--- src/rtl/shift_pkg.sv ---
// Shared encodings for the shift sequencer: op codes and controller state.
package shift_pkg;

  localparam logic [1:0] OP_PASS = 2'b00;
  localparam logic [1:0] OP_SHL  = 2'b01;
  localparam logic [1:0] OP_SHR  = 2'b10;
  localparam logic [1:0] OP_ROL  = 2'b11;

  typedef enum logic [1:0] {
    IDLE  = 2'd0,
    SHIFT = 2'd1,
    DONE  = 2'd2
  } state_e;

endpackage

--- src/rtl/shift_step.sv ---
// One-position shift/rotate of a W-bit word, selected by op; pass leaves it untouched.
module shift_step
  import shift_pkg::*;
#(
  parameter int W = 8
) (
  input  logic [W-1:0] data_i,
  input  logic [1:0]   op_i,
  output logic [W-1:0] data_o
);

  // NOTE: every combinational output gets a default first so no path can infer a latch.
  always_comb begin
    data_o = data_i;
    case (op_i)
      OP_SHL:  data_o = {data_i[W-2:0], 1'b0};
      OP_SHR:  data_o = {1'b0, data_i[W-1:1]};
      OP_ROL:  data_o = {data_i[W-2:0], data_i[W-1]};
      default: data_o = data_i;
    endcase
  end

endmodule

--- src/rtl/shift_sequencer.sv ---
// Round-robin front end for two requesters sharing one bit-serial shifter;
// results return on a single valid/ready channel tagged with the owner id.
module shift_sequencer
  import shift_pkg::*;
#(
  parameter int W  = 8,
  parameter int AW = 3
) (
  input  logic          clk,
  input  logic          rst_n,
  input  logic          req0_valid,
  output logic          req0_ready,
  input  logic [W-1:0]  req0_i,
  input  logic [1:0]    req0_c,
  input  logic [AW-1:0] req0_s,
  input  logic          req1_valid,
  output logic          req1_ready,
  input  logic [W-1:0]  req1_i,
  input  logic [1:0]    req1_c,
  input  logic [AW-1:0] req1_s,
  output logic          rsp_valid,
  input  logic          rsp_ready,
  output logic [W-1:0]  rsp_o,
  output logic          rsp_id,
  output logic          busy
);

  state_e        state_q, state_d;
  logic [W-1:0]  data_q, data_d;
  logic [1:0]    op_q, op_d;
  logic          id_q, id_d;
  logic [AW-1:0] count_q, count_d;
  logic          ptr_q, ptr_d;
  logic          rsp_valid_q, rsp_valid_d;
  logic [W-1:0]  rsp_o_q, rsp_o_d;
  logic          rsp_id_q, rsp_id_d;
  logic          busy_q;
  logic          grant0, grant1;
  logic [W-1:0]  step_data;

  shift_step #(.W(W)) u_step (
    .data_i (data_q),
    .op_i   (op_q),
    .data_o (step_data)
  );

  always_comb begin
    state_d     = state_q;
    data_d      = data_q;
    op_d        = op_q;
    id_d        = id_q;
    count_d     = count_q;
    ptr_d       = ptr_q;
    rsp_valid_d = rsp_valid_q;
    rsp_o_d     = rsp_o_q;
    rsp_id_d    = rsp_id_q;
    grant0      = 1'b0;
    grant1      = 1'b0;

    case (state_q)
      IDLE: begin
        // A lone valid wins outright; a tie goes to the pointer holder.
        grant0 = req0_valid && (!req1_valid || !ptr_q);
        grant1 = req1_valid && (!req0_valid ||  ptr_q);
        if (grant0) begin
          data_d  = req0_i;
          op_d    = req0_c;
          id_d    = 1'b0;
          count_d = (req0_c == OP_PASS) ? '0 : req0_s;
          ptr_d   = 1'b1;
          state_d = SHIFT;
        end else if (grant1) begin
          data_d  = req1_i;
          op_d    = req1_c;
          id_d    = 1'b1;
          count_d = (req1_c == OP_PASS) ? '0 : req1_s;
          ptr_d   = 1'b0;
          state_d = SHIFT;
        end
      end
      SHIFT: begin
        if (count_q == '0) begin
          state_d = DONE;
        end else begin
          data_d  = step_data;
          count_d = count_q - AW'(1);
        end
      end
      DONE: begin
        // First DONE cycle loads the response registers; afterwards they hold until taken.
        if (!rsp_valid_q) begin
          rsp_valid_d = 1'b1;
          rsp_o_d     = data_q;
          rsp_id_d    = id_q;
        end else if (rsp_ready) begin
          rsp_valid_d = 1'b0;
          state_d     = IDLE;
        end
      end
      default: state_d = IDLE;
    endcase
  end

  // NOTE: state registers use non-blocking assignments so every flop samples pre-edge values.
  always_ff @(posedge clk) begin
    if (!rst_n) begin
      state_q     <= IDLE;
      data_q      <= '0;
      op_q        <= OP_PASS;
      id_q        <= 1'b0;
      count_q     <= '0;
      ptr_q       <= 1'b0;
      rsp_valid_q <= 1'b0;
      rsp_o_q     <= '0;
      rsp_id_q    <= 1'b0;
      busy_q      <= 1'b0;
    end else begin
      state_q     <= state_d;
      data_q      <= data_d;
      op_q        <= op_d;
      id_q        <= id_d;
      count_q     <= count_d;
      ptr_q       <= ptr_d;
      rsp_valid_q <= rsp_valid_d;
      rsp_o_q     <= rsp_o_d;
      rsp_id_q    <= rsp_id_d;
      busy_q      <= (state_d != IDLE);
    end
  end

  assign req0_ready = grant0 && rst_n;
  assign req1_ready = grant1 && rst_n;
  assign rsp_valid  = rsp_valid_q;
  assign rsp_o      = rsp_o_q;
  assign rsp_id     = rsp_id_q;
  assign busy       = busy_q;

endmodule
--- config.mk ---
export PLATFORM = ihp-sg13g2
export DESIGN_NAME = shift_sequencer
export DESIGN_NICKNAME = d
export VERILOG_FILES = /design/src/rtl/shift_pkg.sv /design/src/rtl/shift_step.sv /design/src/rtl/shift_sequencer.sv
export SDC_FILE = /design/constraint.sdc
export NUM_CORES = 1
export LEC_CHECK = 0
export BUFFER_PORTS_ARGS = -buffer_cell sg13g2_buf_4
export CAP_MARGIN = 25
export CELL_PAD_IN_SITES_DETAIL_PLACEMENT = 1
export CELL_PAD_IN_SITES_GLOBAL_PLACEMENT = 2
export CORE_MARGIN = 20
export CORE_UTILIZATION = 38
export CTS_CLUSTER_DIAMETER = 40
export DETAILED_ROUTE_END_ITERATION = 7
export GPL_TIMING_DRIVEN = 1
export PLACE_DENSITY_LB_ADDON = 0.3
export SETUP_SLACK_MARGIN = 0.3
export SYNTH_ARGS = -nofsm -noshare
export SYNTH_HDL_FRONTEND = slang
export SYNTH_HIERARCHICAL = 1
export SYNTH_SLANG_ARGS = --single-unit
--- constraint.sdc ---
create_clock -name clk -period 1.88 [get_ports clk]
set_input_delay 0.094 -clock clk [delete_from_list [all_inputs] [get_ports clk]]
set_output_delay 0.094 -clock clk [all_outputs]
set_load 0.02 [all_outputs]
==> results of run 1 <==
[cells in the mapped netlist]
cell      number
a21o_1         1
a21oi_1       24
a221oi_1       1
a22oi_1        3
and2_1         3
and3_1        11
and4_1         2
buf_1          8
buf_16         1
buf_2          1
buf_4          1
buf_8          3
dfrbpq_1      28
inv_1         10
mux2_1        14
nand2_1       25
nand2b_1      12
nand3_1        4
nand3b_1       1
nand4_1        1
nor2_1        14
nor2_2         1
nor2b_1        2
nor2b_2        2
nor3_1         9
o21ai_1       18
or2_1          1
or2_2          1
or3_1         10
or4_1          1
tiehi          1
[layer usage]
layer,vias to the layer above,wire (um),track usage [%],part of all wire [%]
Metal1,890,-,-,-
Metal2,735,2920,12.0,46
Metal3,16,3430,9.76,53
Metal4,0,59,0,0.92
Metal5,-,0,0,0
[registers in the layout, summed over array words and instances, names as in the netlist]
name       cells
data_q         8
rsp_o          8
count_q        3
op_q           2
state_q        2
busy           1
id_q           1
ptr_q          1
rsp_id         1
rsp_valid      1
[metrics by stage]
step | total power (uW) | worst slack [ns] | instances
final | 1600 | 0.679 | 293
after global routing | 1680 | 0.555 | 293
after detailed placement | 1390 | 0.668 | 288
after global placement | 1380 | 0.702 | 288
after CTS | 1610 | 0.653 | 293
after floorplan | 1280 | 1.01 | 241
[path summary, 6_finish.rpt]
path	end	cells after the start
setup / recovery	data_q[1]	5
hold / removal	count_q[1]	2
setup reg to reg	data_q[1]	5
hold reg to reg	op_q[1]	2
[cells by family (layout without fill, tap and decap cells)]
logic type | count (synthesis) | after routing | synth area share, %
and+or+nand+nor | 100 | 100 | 28.9
buffers and inverters | 24 | 76 | 7.71
muxes | 14 | 14 | 7.77
AOI/OAI and AO/OA | 47 | 47 | 13.5
DFF | 28 | 28 | 41.9
other | 1 | 28 | 0.222
[power breakdown]
| part | switching, uW | internal, uW |
|---|---|---|
| Clock | 123 | 98.5 |
| Sequential | 52.9 | 918 |
| Combinational | 194 | 208 |
| Total | 370 | 1220 |
[area by class of cell]
class | count | area, um2 | share of cell area (%)
clock buffer | 5 | 72.6 | 1.77
inverter | 10 | 54.4 | 1.33
multi-input combinational | 161 | 1640 | 40.0
timing repair buffer | 61 | 755 | 18.4
sequential | 28 | 1370 | 33.5
tie | 28 | 203 | 4.96
==> reports/summary.md, run 1 <==
Using the TritonRoute via totals, the vias-per-cell ratio works out to 5.60. Across all layers, the routed design uses 1641 vias. Setup violations remaining at the end of the flow were counted as 0.

In this run, the number of DRC markers left after iteration 0 of detailed routing was 93. The flow ran to the end, and the final reports show no timing, DRC or antenna violations. Counting flops and latches in the post-synthesis netlist gives 28. Once layout is done, the placed cells without fillers occupy 4100 um2. The pin slew with the least headroom to its limit came out at 0.215 ns. Counting the fill cells in the layout gives 583. The buffer cell driving the clock tree root is buf_4.

Summing the sequential cell areas from Yosys gives 41.9% of the chip area. The number of port buffers came out at 43. The CTS clock-pin slew for the worst setup and hold paths came out at 0.05 ns.

STA classifies the critical path endpoint as a register. The net count of the finished layout is 326. The total clock sinks was 28.

The slowest stage cell on the critical path is dfrbpq_1. Across the VDD grid, the largest voltage drop is 3.01 mV. Measured along the x axis, the die boundary spans 133 um.

Post-CTS timing repair inserted 0 buffers for setup. For this run, the total global-route usage over all layers was measured as 5.38%. Counting the buffers created by CTS gives 5. The post-route netlist has 17.7% of its cells at a drive strength greater than 1.

The tool flagged a number of max-cap violations equal to 0. The setup path with the least slack is of type reg2reg. The run gives 0 as the initial antenna violation count. For the number of detailed-route iterations in the first pass, the log shows 4.

Static timing analysis puts the maximum clock frequency at 0.833 GHz. The overall routed net length was 6.41 mm. After detailed routing, the average wire length per cell comes to 21.9 um. Summed over all cells, the static leakage comes to 0.236 uW. The count of hold buffers inserted by post-cts repair is 0, and the number of max-fanout violations in the final report is 0. The run gives 0 as the number of routed nets with antenna violations. Hold timing on the final database bottoms out at a slack of 0.0677 ns. The number of instances resized during post-cts repair was 0.

The number of max-slew violations in the final report was 0. Cell class contributing the biggest share of worst-path delay: simple AND/OR/NAND/NOR gates. Number of H-tree levels: 2. In this run the cell area measured after placement is 4020 um2.

Number of global-route vias before repair: 1877. The design received a total of 0 well taps at floorplan. The tools report the count of distinct cell types in the synthesized netlist as 31. The relative max-transition margin was 91.4%.

The combined buffer and inverter count along the critical path is 1, and the HPWL after detailed placement is 5.20 mm. Routability-driven placement finished with a final weighted congestion of 0.515. Traced cell by cell, the critical path runs through nor2b_1, a22oi_1, buf_1, or3_1, o21ai_1. STA puts the critical path data required time at 1.95 ns. The top cell type by total area after synthesis was dfrbpq_1. The library cells used most frequently in the layout, excluding fill and tap cells, are buf_4, dfrbpq_1, tiehi. The run gives 4 as the total of warnings raised by yosys. The largest stage delay on the critical path works out to 0.23 ns. The setup TNS came out at 0 ns. After synthesis, the largest area contributor takes up 41.9% of total cell area.

In this run the core area contains 23 standard-cell rows. The reg-to-reg critical path startpoint was state_q[0]. Clock latency on the worst-skew pair, taken at its later pin, is 0.20 ns. After detailed routing, the number of remaining DRC violations is 0.

For this design the top-level I/O count stands at 44. By area the synthesized netlist is led by dfrbpq_1, mux2_1, a21oi_1, nand2_1, o21ai_1. The power density normalized to cell area is 389 nW/um2, and the worst-case clock buffer depth is 2.

The area added between synthesis and finish was 25.2%. Class of the tightest hold or removal check: in2reg. The routed design could run at a clock period as short as 1.20 ns. Setup slack on the worst reg-to-reg path comes out at 0.68 ns. From bottom edge to top edge, the die measures 133 um. Maximum number of pins on one net before global-route repair: 9. The area inside the core boundary was 8010 um2.

The mean instance size in the synthesized netlist was 15.3 um2. The die outline area was 17600 um2. The startpoint identified for the worst hold timing path is rst_n.

The worst setup skew after layout came out at 0.00653 ns. The hold violation total from the final report was 0. The first global-routing pass estimated 10.8 mm of wire. Leaving out fill and tap cells, the most frequent cell in the layout is buf_4. The mapped netlist covers 3270 um2. The tools report the fraction of the core area covered by cells at the end of the flow as 51.1%. The logs give 0 for the sum of overflow across all layers after global routing and 0 for the number of antenna repair diodes. The worst setup path is launched from a register. For the starting density of the core, the log shows 40.8%.

Synthesis produced a netlist whose cell count is 214. The largest fanout of any net on the critical path is 8, and the signal arrival time at the worst endpoint is 1.27 ns. The critical path starts at state_q[0]. In the finished design, the share of the clock period the worst path needs comes to 63.9%. Setup repair after global routing left no endpoint under its margin.

TritonCTS built the clock tree.
(Power assumes the default switching activity.)
==> inputs of run 2 (changes only) <==
CORE_UTILIZATION = 32   (was 38)
clock period = 1.02 ns   (was 1.88 ns; I/O delays follow)
==> reports/summary.md, run 2 (synthesis results as in run 1) <==
Buffers placed on the I/O ports in this run total 43. Measured along the y axis, the die boundary spans 141 um. The first global-routing pass estimated 11.7 mm of wire. Wire segments on Metal4 add up to 67 um in the final route. Setup violations remaining at the end of the flow were counted as 0. After layout, the worst path uses 94.3% of the clock period.

The tools report the hold violation total from the final report as 0. The floorplan step defined a die boundary enclosing 19900 um2. In this run, the number of DRC markers left after iteration 0 of detailed routing was 76. After layout, the minimum clock period comes to 0.962 ns. After detailed routing, the number of remaining DRC violations is 0. After detailed routing, the average wire length per cell comes to 22.9 um.

Most common cell after layout, fill and taps aside: buf_4. The detailed-route via count was 1734. During I/O placement, the number of pins put on the boundary was 44.

After clock tree synthesis, the clock-pin slew on the worst setup and hold paths is 0.05 ns. For the number of global-route vias before repair, the log shows 1986. The top cell types in the final layout, fill and taps aside, are buf_4, tiehi, buf_1.

The number of max-fanout violations in the final report was 0. The largest fanout of any net on the critical path is 6. Worst-case register-to-register setup slack: 0.06 ns. Based on the critical path, the design can be clocked at up to 1.04 GHz.

In the final design database the tool counted 349 nets. The relative max-transition margin was 90.9%. In the global route stage, overall resource usage came out at 5.14%. The clock tree synthesis step divided the H-tree into 2 levels. TritonCTS built the clock tree.

The amount of wire on Metal3 after detailed routing is 3.65 mm. The number of hold buffers added after CTS was 0. For the pin with the worst max-slew slack, the measured transition is 0.228 ns.

In this run the worst hold path is classified as in2reg. The tools report the routed length on Metal2 as 3.56 mm. The die width is 141 um, and the number of standard-cell rows in the floorplan is 26. The total overflow left after global routing is 0.

Type of the worst setup path: reg2out. At the worst endpoint, the required time is 0.97 ns. The clock passes through at most 2 buffers. For the overall routed net length, the log shows 7.27 mm. The congestion estimate from routability-driven global placement came to 0.548. The HPWL after detailed placement came out at 5.72 mm. For the worst setup path, the data arrival time is 0.91 ns. On the final layout, the worst clock skew is 0.00276 ns.

The share of final-layout standard cells stronger than drive strength 1 came out at 34.0%. The logs give 318 for the number of standard cells in the layout, taps in and fillers out and 0 for the number of max-slew violations in the final report. After detailed placement, the design holds a cell count of 292. The number of antenna diodes in the final layout is 0.

CTS saw 28 sinks. The number of detailed-route iterations in the first pass was 4; the largest voltage drop on the vdd net was 7.21 mV. The initial antenna violation count was 0.

Dividing the detail-routed via count by the number of cells gives 5.45. The flow ran to the end, and the final reports show no timing, DRC or antenna violations. For the total clock buffers created by CTS, the log shows 5. The count of nets left with antenna violations once routing finished came out at 0. The critical path endpoint category was a primary output. After floorplanning, the core was sized to cover 9910 um2. Setup repair after global routing could not meet its margin everywhere.

Once layout is complete, the utilization of the core stands at 46.3%. The initial utilization of the core area, before any placement, comes to 33.0%. The worst setup path is launched from a register.

Across the placement rows, the number of tap cells is 0. Relative to the synthesized area, the layout overhead comes to 40.3%. Clock latency on the worst-skew pair, taken at its later pin, is 0.20 ns. In this run the power density over the cells is 703 nW/um2.

Entering global routing, the biggest net connects 9 pins. CTS placed an instance of buf_4 at the clock tree root. The tools report the number of max-cap violations as 0. Hold timing on the final database bottoms out at a slack of 0.0298 ns. Summed over all cells, the static leakage comes to 0.333 uW.
==> run 2: changes by cell type in the layout (fill, tap and decap cells not counted), sizes merged <==
cell	change
buf	+25
==> run 2: layer usage <==
metal   vias up  GRT usage, %  part of all wire, %
Metal5        -             0                    0
Metal4        0         0.119                 0.92
Metal3       12          9.09                   50
Metal2      783          11.6                   49
Metal1      939             -                    -
==> run 2: path summary, 6_finish.rpt <==
check,from,to,cells past startpoint
hold / removal,rst_n,id_q,3
setup reg to reg,count_q[2],data_q[0],6
hold reg to reg,rsp_o[2],rsp_o[2],2
setup / recovery,state_q[0],req0_ready,4
==> run 2: critical path: stages, from the launching register on <==
cell and delay (ns):
dfrbpq_2 0.21, nor2_2 0.13, and3_2 0.19, and2_1 0.11, buf_8 0.08
==> run 2: cell type report <==
cell class              count  area (um2)
clock buffers               7        87.1
multi-input cells         161        1770
repair buffers             84        1090
inverters                  10        54.4
tie cells                  28         203
fillers                   702        5320
flip-flops and latches     28        1380
==> run 2: through the flow <==
step | setup slack (ns) | setup TNS, ns | cell area (um2) | total power, uW
after floorplan | 0.172 | 0 | 3510 | 2390
after global placement | 0.0625 | 0 | 4120 | 2620
after detailed placement | -0.0356 | -0.144 | 4130 | 2630
after CTS | 0.0604 | 0 | 4450 | 3180
after global routing | -0.0219 | -0.107 | 4590 | 3390
final | 0.0580 | 0 | 4590 | 3230
==> run 2: what timing repair did <==
action,4_1_cts,5_1_grt
setup buffers,16,3
gates resized for setup,31,21
gates cloned,0,0
pin swaps,18,14
endpoints found under the setup margin,28,30
==> run 2: where the power goes <==
part	switching [uW]	internal, uW
Clock	230	204
Sequential	114	1700
Combinational	436	543
==> inputs of run 3 (changes only) <==
ABC_AREA = 1   (was unset)
CORE_UTILIZATION = 30   (was 32)
==> reports/summary.md, run 3 <==
The run finished with clean final reports. The congestion estimate from routability-driven global placement came to 0.505. Number of max-slew violations in the final report: 0.

TritonCTS created 5 clock buffers. The post-placement worst setup slack is 0.0397 ns. After detailed routing, the total wire length is 7.78 mm. Data arrives at the worst endpoint at 1.02 ns. Leaving out fill and tap cells, the most frequent cell in the layout is nand2_1.

The cell count after synthesis came out at 239. Summed over all nets, the half-perimeter wirelength after detailed placement is 6.01 mm. The number of routed nets with antenna violations is 0, and the DRC violations left is 0. For the number of inserted filler cells in the final layout, the log shows 755. The repair_antennas step left the layout with diodes totalling 0. Entering global routing, the biggest net connects 9 pins. The run gives 26 as the number of standard-cell rows in the floorplan. Summed over all cells, the static leakage comes to 0.333 uW. The run gives 319 as the count of placed standard cells including taps. The sum of overflow across all layers after global routing was 0. The relative max-transition margin came out at 92.5%.

The routed length on Metal4 came out at 28 um. The share of power burned in combinational logic is 36.1%, and the number of global-route vias before repair is 1902. Measured along the y axis, the die boundary spans 142 um. Across the VDD grid, the largest voltage drop is 7.92 mV. After detailed routing, the average wire length per cell comes to 22.2 um.

For the relative contribution of the clock network to total power, the log shows 11.8%. After synthesis the netlist holds a flip-flop and latch count of 28. Setup violations remaining at the end of the flow were counted as 0. The worst setup skew after layout was 0.00417 ns.

CTS placed an instance of buf_4 at the clock tree root. In this run switching power makes up 28.9% of total power. In this run the worst path has a maximum fanout of 4.

After clock tree synthesis, the clock-pin slew on the worst setup and hold paths is 0.05 ns. Using the TritonRoute via totals, the vias-per-cell ratio works out to 5.10. Hold violation total from the final report: 0. The class of the tightest hold or removal check was in2reg. At the later pin of the worst-skew pair, clock insertion delay measures 0.20 ns. The internal portion of the total power is 2730 uW. Violation count after the first detailed-routing iteration: 47.

STA classifies the critical path endpoint as a register. The setup check on the worst reg-to-reg path leaves a slack of 0.09 ns. The number of H-tree levels is 2, and the area added between synthesis and finish is 46.6%.

The worst-case clock buffer depth came out at 2. At the pin with the least slew margin, the transition time is 0.187 ns. The worst setup path is of the reg2reg kind.

In the final layout, flip-flops and latches occupy 1380 um2. The library cells used most frequently in the layout, excluding fill and tap cells, are nand2_1, buf_4, nand3_1. Buffers placed on the I/O ports in this run total 43.

For this run, the slowest stage of the critical path takes 0.21 ns. The share of the synthesized area in the top cell type came out at 44.0%. Detailed routing placed a total of 3.41 mm of wire on Metal3. For this configuration, the core starts out at a cell density of 31.2%.

After layout, the worst setup slack is 0.0863 ns. Summing internal, switching and leakage power gives 3840 uW. The cell repeated most along the worst path was nand2_2. The setup TNS was 0 ns. The I/O pin count is 44. For the switching power total, the log shows 1110 uW.

The worst setup path is launched from a register. The clock drives 28 sinks. For the area inside the core boundary, the log shows 10000 um2. The slowest stage of the critical path belongs to the cell dfrbpq_2. The signal on the critical path passes through buf_8, nand2_2, inv_4, nand2_2, nand2_2, nand2_2, nor2b_1, nand2_1, nand2_1. The most used flip-flop cell after synthesis is dfrbpq_1. The die covers 20200 um2.

For this run, the number of standard cells in the final layout without fillers is 351. After synthesis, the most frequently instantiated cells are nand2_1, nand3_1, dfrbpq_1. For the worst setup path, the data required time is 1.10 ns. The net count of the finished layout is 382. dfrbpq_1 takes more of the synthesized area than any other cell. The final critical delay including setup and external delays was 0.934 ns; the number of detailed-route iterations in the first pass was 4. Dividing the final minimum period by the clock period gives 91.5%.

Global routing used 5.19% of the available tracks across all layers. Count of distinct cell types in the synthesized netlist: 18. Detailed-route via count: 1789.

Across the run, the number of max-cap violations was 0. For the routed length on Metal2, the log shows 4.33 mm. TritonCTS built the clock tree. The total of warnings raised by yosys came out at 4. Measured along the x axis, the die boundary spans 142 um. A synthesized cell averages 13.1 um2.

In the post-synthesis netlist, the cell with the most instances is nand2_1. The first global-routing pass estimated 11.9 mm of wire. The flow inserted 0 tap cells.

Dividing total power by cell area gives a power density of 840 nW/um2. The number of max-fanout violations in the final report is 0. Ranked by total cell area, the synthesized netlist is headed by dfrbpq_1, nand2_1, nand3_1, a21oi_1, o21ai_1.

The highest achievable clock rate is 1.07 GHz. Initial antenna violation count: 0. Setup repair after global routing could not meet its margin everywhere. Summing all multi-input logic gate instances after layout gives 1560 um2. The share of final-layout standard cells stronger than drive strength 1 came out at 31.6%. The tools report the synthesized cell area as 3120 um2.

The tools report the proportion of synthesized chip area in sequential cells as 44.0%. The run gives 52.1% as the proportion of power drawn by flip-flops and latches.
[run 3: cell count changes after synthesis, sizes merged, moves of 7 or more]
cell | previous run | this run
nand2 | 25 | 65
nand3 | 4 | 31
inv | 10 | 29
mux2 | 14 | 0
and3 | 11 | 0
or3 | 10 | 0
nor3 | 9 | 1
nand2b | 12 | 5
o21ai | 18 | 25
[run 3: what timing repair did]
item,CTS,global route
endpoints found under the setup margin,29,30
gates resized for setup,32,14
hold buffers,0,0
hold endpoints to repair,0,0
pin swaps,16,7
setup buffers,15,10
[run 3: path summary, 6_finish.rpt]
check	start	endpoint	cells past startpoint
setup / recovery	state_q[0]	count_q[2]	9
setup reg to reg	state_q[0]	count_q[2]	9
hold reg to reg	rsp_id	rsp_id	2
hold / removal	rst_n	rsp_o[4]	3
[run 3: per-layer routing]
layer	vias to the layer above	track usage [%]	share of wire [%]
Metal2	788	13.0	56
Metal5	-	0	0
Metal3	10	8.34	44
Metal4	0	0	0.36
Metal1	991	-	-
[run 3: cell families after synthesis]
group,synth area share [%]
simple gates,31.7
flops,44.0
other cells,0.233
buf+inv,9.30
compound gates,14.8
[run 3: final cells by class]
class                      count  share of cell area (%)
clock buffer                   7                    1.90
timing repair buffer          86                    25.6
inverter                      29                    3.69
tie                           28                    4.44
sequential                    28                    30.2
multi-input combinational    173                    34.2
[run 3: power by group through the flow]
stage | registers (uW) | clock network (uW) | logic, uW
2_1_floorplan | 2020 | 0 | 630
3_3_place_gp | 2020 | 0 | 1020
3_5_place_dp | 2030 | 0 | 1030
4_1_cts | 2010 | 473 | 1250
5_1_grt | 2030 | 512 | 1530
6_report | 2000 | 454 | 1390
[run 3: stage by stage]
| stage | hold slack (ns) | instance area, um2 | utilization, % |
|---|---|---|---|
| after CTS | 0.0323 | 4390 | 43.9 |
| after detailed placement | 0.241 | 4010 | 40.1 |
| after global placement | 0.236 | 4010 | 40.1 |
| final | 0.0416 | 4580 | 45.8 |
| after global routing | 0.0394 | 4580 | 45.8 |
| after floorplan | 0.224 | 3380 | - |
[run 3: worst max-delay path, delay by kind of cell, from the launching register on]
kind                   cells  cell delay [ns]
DFF                        1             0.21
and+or+nand+nor            7             0.49
buffers and inverters      2             0.12
